<file path="src/rtl/egress_drain_counter.sv">
// Drains the four egress FIFOs (fifo4..fifo7) round-robin onto one serial output,
// checks each word's destination field and keeps saturating per-FIFO word counters.
module egress_drain_counter #(
  parameter int unsigned TAMANO_DATOS = 12,
  parameter int unsigned CNT_W        = 5
) (
  input  logic                    clk,
  input  logic                    reset,
  input  logic                    init,
  input  logic [3:0]              fifo_empty,
  input  logic [TAMANO_DATOS-1:0] data_in4,
  input  logic [TAMANO_DATOS-1:0] data_in5,
  input  logic [TAMANO_DATOS-1:0] data_in6,
  input  logic [TAMANO_DATOS-1:0] data_in7,
  input  logic                    sink_ready,
  input  logic                    req,
  input  logic [2:0]              idx,
  output logic [3:0]              pop,
  output logic [TAMANO_DATOS-1:0] data_out,
  output logic                    valid_out,
  output logic [CNT_W-1:0]        count_out,
  output logic                    count_valid,
  output logic                    err_dest,
  output logic [1:0]              state
);

  localparam int unsigned DestLsb = 8;

  typedef enum logic [1:0] {
    StInit   = 2'd0,
    StIdle   = 2'd1,
    StActive = 2'd2
  } state_e;

  state_e                  state_q, state_d;
  logic [1:0]              rr_q, rr_d;
  logic                    s1_valid_q, s1_valid_d;
  logic [1:0]              s1_src_q, s1_src_d;
  logic [TAMANO_DATOS-1:0] data_out_q, data_out_d;
  logic                    valid_out_q, valid_out_d;
  logic                    err_q, err_d;
  logic [CNT_W-1:0]        cnt_q [4];
  logic [CNT_W-1:0]        cnt_d [4];
  logic [CNT_W-1:0]        count_out_q, count_out_d;
  logic                    count_valid_q, count_valid_d;

  logic                    found;
  logic [1:0]              grant_idx;
  logic [1:0]              cand;
  logic                    pop_en;
  logic [TAMANO_DATOS-1:0] data_sel;

  // First non-empty FIFO at or after the round-robin pointer.
  always_comb begin
    found     = 1'b0;
    grant_idx = rr_q;
    cand      = rr_q;
    for (int k = 0; k < 4; k++) begin
      cand = rr_q + 2'(k);
      if (!found && !fifo_empty[cand]) begin
        found     = 1'b1;
        grant_idx = cand;
      end
    end
  end

  assign pop_en = (state_q == StActive) && sink_ready && !init && found;
  assign pop    = pop_en ? 4'(4'b0001 << grant_idx) : 4'b0000;

  // FIFO read data is valid the cycle after its pop; s1_src_q marks which one.
  always_comb begin
    data_sel = data_in4;
    unique case (s1_src_q)
      2'd0: data_sel = data_in4;
      2'd1: data_sel = data_in5;
      2'd2: data_sel = data_in6;
      2'd3: data_sel = data_in7;
    endcase
  end

  always_comb begin
    state_d       = state_q;
    rr_d          = rr_q;
    s1_valid_d    = pop_en;
    s1_src_d      = pop_en ? grant_idx : s1_src_q;
    valid_out_d   = s1_valid_q;
    data_out_d    = s1_valid_q ? data_sel : data_out_q;
    err_d         = err_q;
    cnt_d         = cnt_q;
    count_out_d   = count_out_q;
    count_valid_d = req;

    unique case (state_q)
      StInit:   state_d = StIdle;
      StIdle:   if (!(&fifo_empty) && sink_ready) state_d = StActive;
      StActive: if ((&fifo_empty) || !sink_ready) state_d = StIdle;
      default:  state_d = StInit;
    endcase

    if (pop_en) rr_d = grant_idx + 2'd1;

    // Word lands on data_out this edge: check its destination and count it.
    if (s1_valid_q) begin
      if (data_sel[DestLsb +: 2] != s1_src_q) err_d = 1'b1;
      if (cnt_q[s1_src_q] != {CNT_W{1'b1}}) cnt_d[s1_src_q] = cnt_q[s1_src_q] + CNT_W'(1);
    end

    // Reads see pre-increment values since cnt_q is sampled.
    if (req) count_out_d = idx[2] ? cnt_q[idx[1:0]] : '0;

    if (init) begin
      state_d       = StInit;
      rr_d          = 2'd0;
      s1_valid_d    = 1'b0;
      valid_out_d   = 1'b0;
      data_out_d    = '0;
      err_d         = 1'b0;
      for (int k = 0; k < 4; k++) cnt_d[k] = '0;
      count_out_d   = '0;
      count_valid_d = 1'b0;
    end
  end

  always_ff @(posedge clk or posedge reset) begin
    if (reset) begin
      state_q       <= StInit;
      rr_q          <= 2'd0;
      s1_valid_q    <= 1'b0;
      s1_src_q      <= 2'd0;
      data_out_q    <= '0;
      valid_out_q   <= 1'b0;
      err_q         <= 1'b0;
      for (int k = 0; k < 4; k++) cnt_q[k] <= '0;
      count_out_q   <= '0;
      count_valid_q <= 1'b0;
    end else begin
      state_q       <= state_d;
      rr_q          <= rr_d;
      s1_valid_q    <= s1_valid_d;
      s1_src_q      <= s1_src_d;
      data_out_q    <= data_out_d;
      valid_out_q   <= valid_out_d;
      err_q         <= err_d;
      cnt_q         <= cnt_d;
      count_out_q   <= count_out_d;
      count_valid_q <= count_valid_d;
    end
  end

  assign data_out    = data_out_q;
  assign valid_out   = valid_out_q;
  assign count_out   = count_out_q;
  assign count_valid = count_valid_q;
  assign err_dest    = err_q;
  assign state       = state_q;

endmodule
</file>
<file path="config.mk">
export PLATFORM = ihp-sg13g2
export DESIGN_NAME = egress_drain_counter
export DESIGN_NICKNAME = d
export VERILOG_FILES = /design/src/rtl/egress_drain_counter.sv
export SDC_FILE = /design/constraint.sdc
export NUM_CORES = 1
export LEC_CHECK = 0
export ABC_CLOCK_PERIOD_IN_PS = 1200
export BUFFER_PORTS_ARGS = -buffer_cell sg13g2_buf_4
export CORE_MARGIN = 24
export CORE_UTILIZATION = 25
export CTS_CLUSTER_DIAMETER = 200
export DETAILED_ROUTE_END_ITERATION = 10
export HOLD_SLACK_MARGIN = 0.12
export SYNTH_ARGS = -nofsm -noshare
export SYNTH_HDL_FRONTEND = slang
export SYNTH_SLANG_ARGS = --single-unit
</file>
<file path="constraint.sdc">
create_clock -name clk -period 1.2 [get_ports clk]
set_input_delay 0 -clock clk [delete_from_list [all_inputs] [get_ports clk]]
set_output_delay 0 -clock clk [all_outputs]
set_load 0.01 [all_outputs]
</file>
==> impl_metrics.json, run 1 <==
{
  "clock-sinks": 47,
  "synth_seq_cells": 47,
  "first_global_vias": 2502,
  "seq_area_frac_synth_pct": 47.0,
  "final_area_um2": 6630,
  "htreeDepth": 3,
  "path_class": "reg -> reg",
  "reg2reg_from": "s1_src_q[0]$_DFFE_PP0P_",
  "yosysMostFrequentCell": "dfrbpq_1",
  "p_leak_nw": 816,
  "grt_antenna_before_repair": 0,
  "yosys_warnings": 1,
  "std_cell_rows": 36,
  "slowest_delay_ns": 0.26,
  "synth_area_um2": 4900,
  "overflow": 0,
  "synth_top_area_cell": "dfrbpq_1",
  "crit_buf_inv": 2,
  "hold_class": "in -> reg",
  "fmax_mhz": 867,
  "crit_required_ns": 1.25,
  "crit_family": "multiplexers",
  "synthTopCellsByArea": "dfrbpq_1, mux4_1, nor2_1",
  "gp_congestion": 0.591,
  "fin_total_pwr_mw": 3.79,
  "cts_tree": "built",
  "yosysTopAreaCellShare_pct": 47.0,
  "synth.avg_cell_area_um2": 18.9,
  "port-buffer-count": 85,
  "postSynthCellCount": 259,
  "syn_nets": 319,
  "synth_common_cells": "dfrbpq_1, nor2_1, nor2b_1, mux4_1",
  "routed_via_density": 5.97,
  "cts-root-buf": "buf_8",
  "cts_buffers": 9,
  "yosysUniqueCellTypes": 29,
  "synth-main-ff-cell": "dfrbpq_1",
  "routedWlPerCell_um": 29.6,
  "rsz0062_at_grt": "true",
  "drive_gt1_share_pct": 28.5,
  "cp_max_fo": 7,
  "cp.arrival_ns": 1.20,
  "die-area_um2": 35300,
  "clk_pin_slew_ns": 0.03,
  "area_growth_pct": 35.5,
  "vias": 2323,
  "ant_nets": 0,
  "grtUsageTotal_pct": 4.41,
  "diodes": 0,
  "die_h_um": 188,
  "peakVddDrop_uv": 6380,
  "yosys.area_share.simple_pct": 17.6,
  "num_tap_cells": 0,
  "timing.final.crit_period_ns": 1.15,
  "die_w_um": 188,
  "cp-start-kind": "flip-flop",
  "slew_viol_final": 0,
  "wl_um": 11500,
  "finalHoldViolCount": 0,
  "synthXorXnorAreaFrac_pct": 2.07,
  "muxShareOfSynthArea_pct": 18.2,
  "setup_viol": 0,
  "cap_violations": 0,
  "max_slew_margin_pct": 89.4,
  "drt-initial-drc-count": 111,
  "drcViolationCount": 0,
  "grt_pass1_wl_um": 17700,
  "endpoint_kind": "flip-flop",
  "drv_fanout": 0,
  "worstPathCellList": "buf_8 > mux4_1 > nand4_1 > buf_4 > nand3_1 > xor2_1 > nor2_1",
  "start_util_pct": 25.8,
  "outcome": "finished, final reports clean",
  "core_area_um2": 19000,
  "grt_max_degree": 9,
  "synth_comb_area_leader": "multiplexers",
  "period_share_pct": 96.1,
  "hp-start": "idx[2]",
  "nets": 450,
  "synth-compound-area-share_pct": 10.9,
  "worst_slew_pin_slew_ns": 0.266,
  "clock_path_buffers": 2,
  "critPathLaunch": "s1_src_q[0]$_DFFE_PP0P_",
  "crit_path_top_delay_cell": "mux4_1",
  "worstSkewPairLatency_ns": 0.17,
  "place_area_um2": 6250,
  "skew_ns": 0.00398,
  "drt-pass1-iter-count": 4,
  "p_per_area_nw_per_um2": 572,
  "hpwlAfterDp_um": 9600,
  "ios": 86
}
==> worst min-delay path, delay by kind of cell <==
kind                   cells  cell delay (ns)
AO/OA/AOI/OAI              1             0.08
buffers and inverters      1             0.06
AND/OR/NAND/NOR            2             0.15
==> power by group <==
part / switching [mW] / internal, mW
Clock: 0.368 / 0.553
Combinational: 0.237 / 0.449
Sequential: 0.0239 / 2.16
==> layer usage <==
| layer | part of all wire [%] | vias up | track usage, % | wire length, um |
|---|---|---|---|---|
| Metal2 | 52 | 1048 | 10.7 | 6040 |
| Metal5 | 0 | - | 0 | 0 |
| Metal4 | 1.4 | 0 | 0 | 163 |
| Metal1 | - | 1245 | - | - |
| Metal3 | 46 | 30 | 7.27 | 5320 |
==> registers in the layout (all words and copies together) (netlist names) <==
name,cells
count_valid,1
err_dest,1
data_out,12
rr_q,2
s1_valid_q,1
s1_src_q,2
cnt_q,20
count_out,5
valid_out,1
state,2
==> path summary, 6_finish.rpt <==
check | end | slack (ns) | depth (start not counted)
min in group asynchronous | data_out[1]$_DFFE_PP0P_ | 0.16 | 2
setup reg to reg | cnt_q[1]$_DFFE_PP0P_ | 0.05 | 7
hold reg to reg | err_dest$_DFFE_PP0P_ | 0.29 | 2
setup / recovery | cnt_q[1]$_DFFE_PP0P_ | 0.05 | 7
hold / removal | count_out[0]$_DFFE_PP0P_ | 0.15 | 4
max in group asynchronous | cnt_q[8]$_DFFE_PP0P_ | 0.68 | 4
==> placed cells by master (no fill, tap or decap), drive strengths merged <==
cell	instances
a21o	2
a21oi	21
a221oi	2
a22oi	9
and2	5
and3	1
buf	142
dfrbpq	47
dlygate4sd3	3
inv	8
mux2	3
mux4	22
nand2	19
nand2b	3
nand3	9
nand3b	1
nand4	1
nor2	34
nor2b	25
nor3	1
nor4	1
o21ai	21
or2	1
or3	1
xnor2	3
xor2	4
==> metrics by stage <==
step	instances	worst slack (ns)	TNS, ns	utilization [%]	hold WS [ns]
finish	389	0.0467	0	34.9	0.150
CTS	377	0.00405	0	34.3	0.131
detailed placement	363	0.00388	0	32.9	0.166
global route	389	-0.0296	-0.131	34.9	0.155
floorplan	259	0.0768	0	-	0.142
global placement	363	0.0381	0	32.9	0.167
==> area by class of cell <==
| cell class | count | area, um2 |
|---|---|---|
| Inverter | 7 | 38.1 |
| Sequential cell | 47 | 2310 |
| Clock inverter | 1 | 5.44 |
| Timing Repair Buffer | 136 | 1670 |
| Clock buffer | 9 | 212 |
| Multi-Input combinational cell | 189 | 2400 |
| Fill cell | 1222 | 12400 |
==> logic make-up after synthesis <==
logic type | Yosys count
AO/OA/AOI/OAI | 55
XOR/XNOR | 7
buffers and inverters | 23
flip-flops | 47
multiplexers | 25
AND/OR/NAND/NOR | 102
==> repair_timing <==
item                       in CTS  in global routing
hold buffers                    3                  0
hold endpoints to repair        4                  0
gates resized for setup         2                  5
pin swaps                       1                  7
gates cloned                    0                  0
setup buffers                   1                 12
setup endpoints to repair       3                 25
No activity file was read; power rests on OpenSTA's default activity.
==> inputs of run 2 (changes only) <==
--- a/config.mk
+++ b/config.mk
@@ -14,2 +14,3 @@
 export HOLD_SLACK_MARGIN = 0.12
+export SLEW_MARGIN = 0
 export SYNTH_ARGS = -nofsm -noshare
--- a/constraint.sdc
+++ b/constraint.sdc
@@ -3,2 +3,2 @@
 set_output_delay 0 -clock clk [all_outputs]
-set_load 0.01 [all_outputs]
+set_load 0.02 [all_outputs]
==> impl_metrics.json, run 2 (synthesized netlist as in run 1, its figures left out) <==
{
  "die-area_um2": 35300,
  "ios": 86,
  "clock-sinks": 47,
  "top_register": "cnt_q",
  "cts_tree": "built",
  "grt_antenna_before_repair": 0,
  "grt_max_degree": 9,
  "drive_gt1_share_pct": 28.4,
  "fillers": 1219,
  "swShare_pct": 16.7,
  "timing.final.crit_period_ns": 1.15,
  "hold_path_depth": 4,
  "worstPathCellList": "buf_8 > mux4_1 > nand3_1 > xnor2_1 > a22oi_1 > nor2_1",
  "clock_path_buffers": 2,
  "routedWlPerCell_um": 29.7,
  "intPower_mw": 3.16,
  "cts-root-buf": "buf_8",
  "crit_path_top_delay_cell": "mux4_1",
  "port-buffer-count": 85,
  "area_growth_pct": 35.8,
  "drv_fanout": 0,
  "drt-initial-drc-count": 79,
  "drcViolationCount": 0,
  "rsz0062_at_grt": "true",
  "p_leak_nw": 816,
  "wl_um": 11600,
  "die_h_um": 188,
  "cp.arrival_ns": 1.20,
  "cp_max_fo": 7,
  "hpwlAfterDp_um": 9600,
  "hold_class": "in -> reg",
  "endpoint_kind": "flip-flop",
  "start_util_pct": 25.8,
  "p_comb_share_pct": 18.2,
  "clock_power_share_pct": 24.3,
  "slew_viol_final": 0,
  "hp-start": "idx[2]",
  "finalHoldViolCount": 0,
  "vias": 2347,
  "hold_path_end": "count_out[0]$_DFFE_PP0P_",
  "gp_congestion": 0.591,
  "overflow": 0,
  "peakVddDrop_uv": 6380,
  "nets": 452,
  "cp-start-kind": "flip-flop",
  "routed_via_density": 6.00,
  "diodes": 0,
  "cap_violations": 0,
  "grtUsageTotal_pct": 4.41,
  "power_switching_mw": 0.635,
  "drt-pass1-iter-count": 4,
  "cts_buffers": 9,
  "pre_cts_ws_ns": 0.00388,
  "grt_pass1_wl_um": 17700,
  "crit_required_ns": 1.24,
  "worstSkewPairLatency_ns": 0.17,
  "first_global_vias": 2502,
  "path_class": "reg -> reg",
  "reg2reg_from": "s1_src_q[0]$_DFFE_PP0P_",
  "worst_slew_pin_slew_ns": 0.266,
  "period_share_pct": 96.1,
  "ant_nets": 0,
  "fmax_mhz": 867,
  "clk_pin_slew_ns": 0.03,
  "max_slew_margin_pct": 89.4,
  "r2r_cells": 6,
  "r2r_slack_ns": 0.05,
  "setup_viol": 0,
  "r2r_end": "cnt_q[13]$_DFFE_PP0P_",
  "core_area_um2": 19000,
  "num_tap_cells": 0,
  "final_cell_mix": "buf_4, dfrbpq_1, buf_1, nor2_1, nor2b_1",
  "htreeDepth": 3,
  "seqPwrFrac_pct": 57.5,
  "slowest_delay_ns": 0.24,
  "std_cell_rows": 36,
  "fin_total_pwr_mw": 3.80,
  "skew_ns": 0.00409,
  "die_w_um": 188,
  "p_per_area_nw_per_um2": 572,
  "outcome": "finished, final reports clean",
  "largest_reg_flops": 20,
  "final_common_cell": "buf_4",
  "final.setup.worst_slack_ns": 0.0468
}
## run 2: cell types whose count changed in the layout (fill, tap and decap cells not counted), sizes merged
cell / change
buf: +2
## run 2: worst max path at each step
| stage | start | endpoint | slack (ns) | depth (start not counted) |
|---|---|---|---|---|
| 6_report | s1_src_q[0]$_DFFE_PP0P_ | cnt_q[13]$_DFFE_PP0P_ | 0.05 | 6 |
| 5_1_grt | s1_src_q[0]$_DFFE_PP0P_ | cnt_q[8]$_DFFE_PP0P_ | -0.03 | 6 |
| 3_5_place_dp | s1_src_q[1]$_DFFE_PP0P_ | err_dest$_DFFE_PP0P_ | 0.004 | 7 |
| 4_1_cts | s1_src_q[0]$_DFFE_PP0P_ | cnt_q[1]$_DFFE_PP0P_ | 0.004 | 6 |
| 3_3_place_gp | s1_src_q[1]$_DFFE_PP0P_ | err_dest$_DFFE_PP0P_ | 0.04 | 7 |
| 2_1_floorplan | s1_src_q[0]$_DFFE_PP0P_ | cnt_q[18]$_DFFE_PP0P_ | 0.08 | 6 |
## run 2: area by class of cell
cell class,instances,area (um2),area share [%]
Clock buffer,9,212,3.19
Clock inverter,1,5.44,0.0819
Inverter,7,38.1,0.573
Multi-Input combinational cell,189,2400,36.1
Sequential cell,47,2310,34.7
Timing Repair Buffer,138,1690,25.4
## run 2: stage by stage
stage | TNS, ns | cell area, um2 | utilization [%] | hold slack (ns) | cells
floorplan | 0 | 4900 | - | 0.142 | 259
global placement | 0 | 6250 | 32.9 | 0.167 | 363
detailed placement | 0 | 6250 | 32.9 | 0.166 | 363
CTS | 0 | 6530 | 34.3 | 0.131 | 377
global route | -0.131 | 6650 | 35.0 | 0.155 | 391
finish | 0 | 6650 | 35.0 | 0.150 | 391
## run 2: per-layer routing
layer | up-vias | track usage [%] | routed length (um)
Metal5 | - | 0 | 0
Metal4 | 0 | 0 | 123
Metal3 | 28 | 7.27 | 5310
Metal2 | 1070 | 10.7 | 6160
Metal1 | 1249 | - | -
## run 2: timing repair
item | in CTS | in global routing
pin swaps | 1 | 7
setup buffers | 1 | 14
gates resized for setup | 2 | 5
hold buffers | 3 | 0
endpoints found under the hold margin | 4 | 0
endpoints found under the setup margin | 4 | 25
## run 2: critical path: cells and delay by family (launching register included)
family          cells  cell delay, ns
compound gates      1            0.12
flops               1            0.19
buf+inv             1            0.09
simple gates        2            0.21
mux                 1            0.24
xor+xnor            1            0.19
## run 2: power groups by stage
stage | Clock [mW] | Sequential (mW) | Combinational [mW]
2_1_floorplan | 0 | 2.20 | 0.488
3_3_place_gp | 0 | 2.20 | 0.668
3_5_place_dp | 0 | 2.20 | 0.679
4_1_cts | 0.948 | 2.18 | 0.691
5_1_grt | 1.01 | 2.19 | 0.741
6_report | 0.923 | 2.19 | 0.692
==> inputs of run 3 (changes only) <==
Settings changed: ABC_AREA set to 1, SKIP_CTS_REPAIR_TIMING set to 1.
==> impl_metrics.json, run 3 <==
{
  "cts_tree": "built",
  "timing.final.crit_period_ns": 1.45,
  "fin_cells": 579,
  "multi_input_area_um2": 2590,
  "synthXorXnorAreaFrac_pct": 1.15,
  "first_global_vias": 3183,
  "fmax_mhz": 690,
  "vias": 3184,
  "max_slew_margin_pct": 90.4,
  "fin_total_pwr_mw": 4.64,
  "diodes": 0,
  "finalHoldViolCount": 0,
  "yosys.area_share.simple_pct": 33.3,
  "path_class": "reg -> out",
  "largest_reg_flops": 20,
  "postSynthCellCount": 384,
  "peakVddDrop_uv": 9510,
  "wl_um": 14400,
  "top_register": "cnt_q",
  "drt-initial-drc-count": 145,
  "synth_top_area_cell": "dfrbpq_1",
  "die_h_um": 190,
  "synth-main-ff-cell": "dfrbpq_1",
  "ios": 86,
  "synth_seq_cells": 47,
  "gp_congestion": 0.572,
  "drv_fanout": 0,
  "regArea_um2": 2310,
  "drcViolationCount": 0,
  "hold_class": "in -> reg",
  "whs_ns": 0.115,
  "cts-root-buf": "buf_8",
  "grtUsageTotal_pct": 5.18,
  "nets": 634,
  "grt_max_degree": 9,
  "htreeDepth": 3,
  "p_per_area_nw_per_um2": 601,
  "start_util_pct": 25.5,
  "endpoint_kind": "output pin",
  "period_share_pct": 121,
  "grt_pass1_wl_um": 21400,
  "final.setup.worst_slack_ns": -0.250,
  "hpwlAfterDp_um": 11700,
  "slew_viol_final": 0,
  "drt-pass1-iter-count": 4,
  "yosysMostFrequentCell": "nand2_1",
  "port-buffer-count": 85,
  "yosysUniqueCellTypes": 26,
  "cts_buffers": 9,
  "area_growth_pct": 52.1,
  "drive_gt1_share_pct": 30.9,
  "synth.avg_cell_area_um2": 13.2,
  "crit_required_ns": 1.20,
  "routed_via_density": 5.50,
  "place_area_um2": 6900,
  "synth-compound-area-share_pct": 12.3,
  "final_cell_mix": "nand2_1, buf_4, buf_1, nand3_1, dfrbpq_1",
  "num_tap_cells": 0,
  "cp-start-kind": "flip-flop",
  "seq_area_frac_synth_pct": 45.4,
  "std_cell_rows": 37,
  "synthTopCellsByArea": "dfrbpq_1, nand2_1, nand3_1",
  "cp.arrival_ns": 1.45,
  "fillers": 1295,
  "setup_tns_ns": -3.50,
  "die_w_um": 190,
  "cap_violations": 0,
  "final_area_um2": 7710,
  "synth_common_cells": "nand2_1, dfrbpq_1, nand3_1, inv_1, a22oi_1",
  "yosysTopAreaCellShare_pct": 45.4,
  "muxShareOfSynthArea_pct": 1.07,
  "violations": "negative setup slack",
  "ant_nets": 0,
  "synth_comb_area_leader": "simple AND/OR/NAND/NOR gates",
  "rsz0062_at_grt": "true",
  "synth_area_um2": 5070,
  "outcome": "finished, violations left",
  "grt_antenna_before_repair": 0,
  "dp.cells": 543,
  "cp_max_fo": 5,
  "clock-sinks": 47,
  "die-area_um2": 36300,
  "skew_ns": 0.00604,
  "worst_slew_pin_slew_ns": 0.241,
  "syn_nets": 444,
  "final_common_cell": "nand2_1",
  "yosys_warnings": 1,
  "clk_pin_slew_ns": 0.03,
  "worstSkewPairLatency_ns": 0.18,
  "overflow": 0,
  "setup_viol": 30,
  "core_area_um2": 19900,
  "routedWlPerCell_um": 24.8,
  "p_leak_nw": 807,
  "clock_path_buffers": 2
}
## run 3: metal layers
metal,GRT usage (%),routed length (um),vias to the layer above
Metal1,-,-,1694
Metal2,13.1,7780,1421
Metal3,8.08,6250,69
Metal4,0.0739,350,0
Metal5,0,0,-
## run 3: area by class of cell
| cell class | instances | share of cell area, % |
|---|---|---|
| multi-input combinational | 282 | 33.5 |
| sequential | 47 | 29.9 |
| timing repair buffer | 191 | 29.8 |
| inverter | 43 | 3.36 |
| clock buffer | 15 | 3.32 |
| clock inverter | 1 | 0.0706 |
## run 3: worst paths after layout
| check | slack [ns] | to | cells after the start | start |
|---|---|---|---|---|
| worst max-delay path | -0.25 | pop[1] | 14 | rr_q[0]$_DFFE_PP0P_ |
| worst min-delay path | 0.11 | data_out[4]$_DFFE_PP0P_ | 5 | data_in6[4] |
| worst max register to register | -0.19 | rr_q[1]$_DFFE_PP0P_ | 14 | rr_q[0]$_DFFE_PP0P_ |
| worst min register to register | 0.29 | count_out[0]$_DFFE_PP0P_ | 2 | count_out[0]$_DFFE_PP0P_ |
| max in group asynchronous | 0.70 | rr_q[1]$_DFFE_PP0P_ | 4 | reset |
| min in group asynchronous | 0.17 | cnt_q[8]$_DFFE_PP0P_ | 2 | reset |
## run 3: power by group
| part | internal [mW] | switching, mW |
|---|---|---|
| clock network | 0.610 | 0.403 |
| logic | 0.637 | 0.726 |
| registers | 2.22 | 0.0457 |
| total | 3.46 | 1.17 |
## run 3: cells by family after synthesis
| kind of cell | count (synthesis) |
|---|---|
| compound gates | 63 |
| simple gates | 212 |
| buf+inv | 55 |
| xor+xnor | 4 |
| flops | 47 |
| mux | 3 |
## run 3: through the flow
step,util (%),setup slack [ns]
after global placement,34.7,-0.131
final,38.8,-0.250
after floorplan,-,-0.0740
after global routing,38.8,-0.384
after CTS,36.0,-0.334
after detailed placement,34.7,-0.154
## run 3: worst max-delay path, stage by stage, from the launching register on
cell	delay, ns
dfrbpq_2	0.23
buf_8	0.10
xnor2_1	0.12
nand2_2	0.05
nand2_2	0.05
nor2_2	0.08
nand3_1	0.12
buf_1	0.10
nand3_1	0.04
nand2_2	0.06
buf_2	0.09
nor2b_2	0.06
nand2_2	0.07
inv_2	0.04
buf_8	0.07
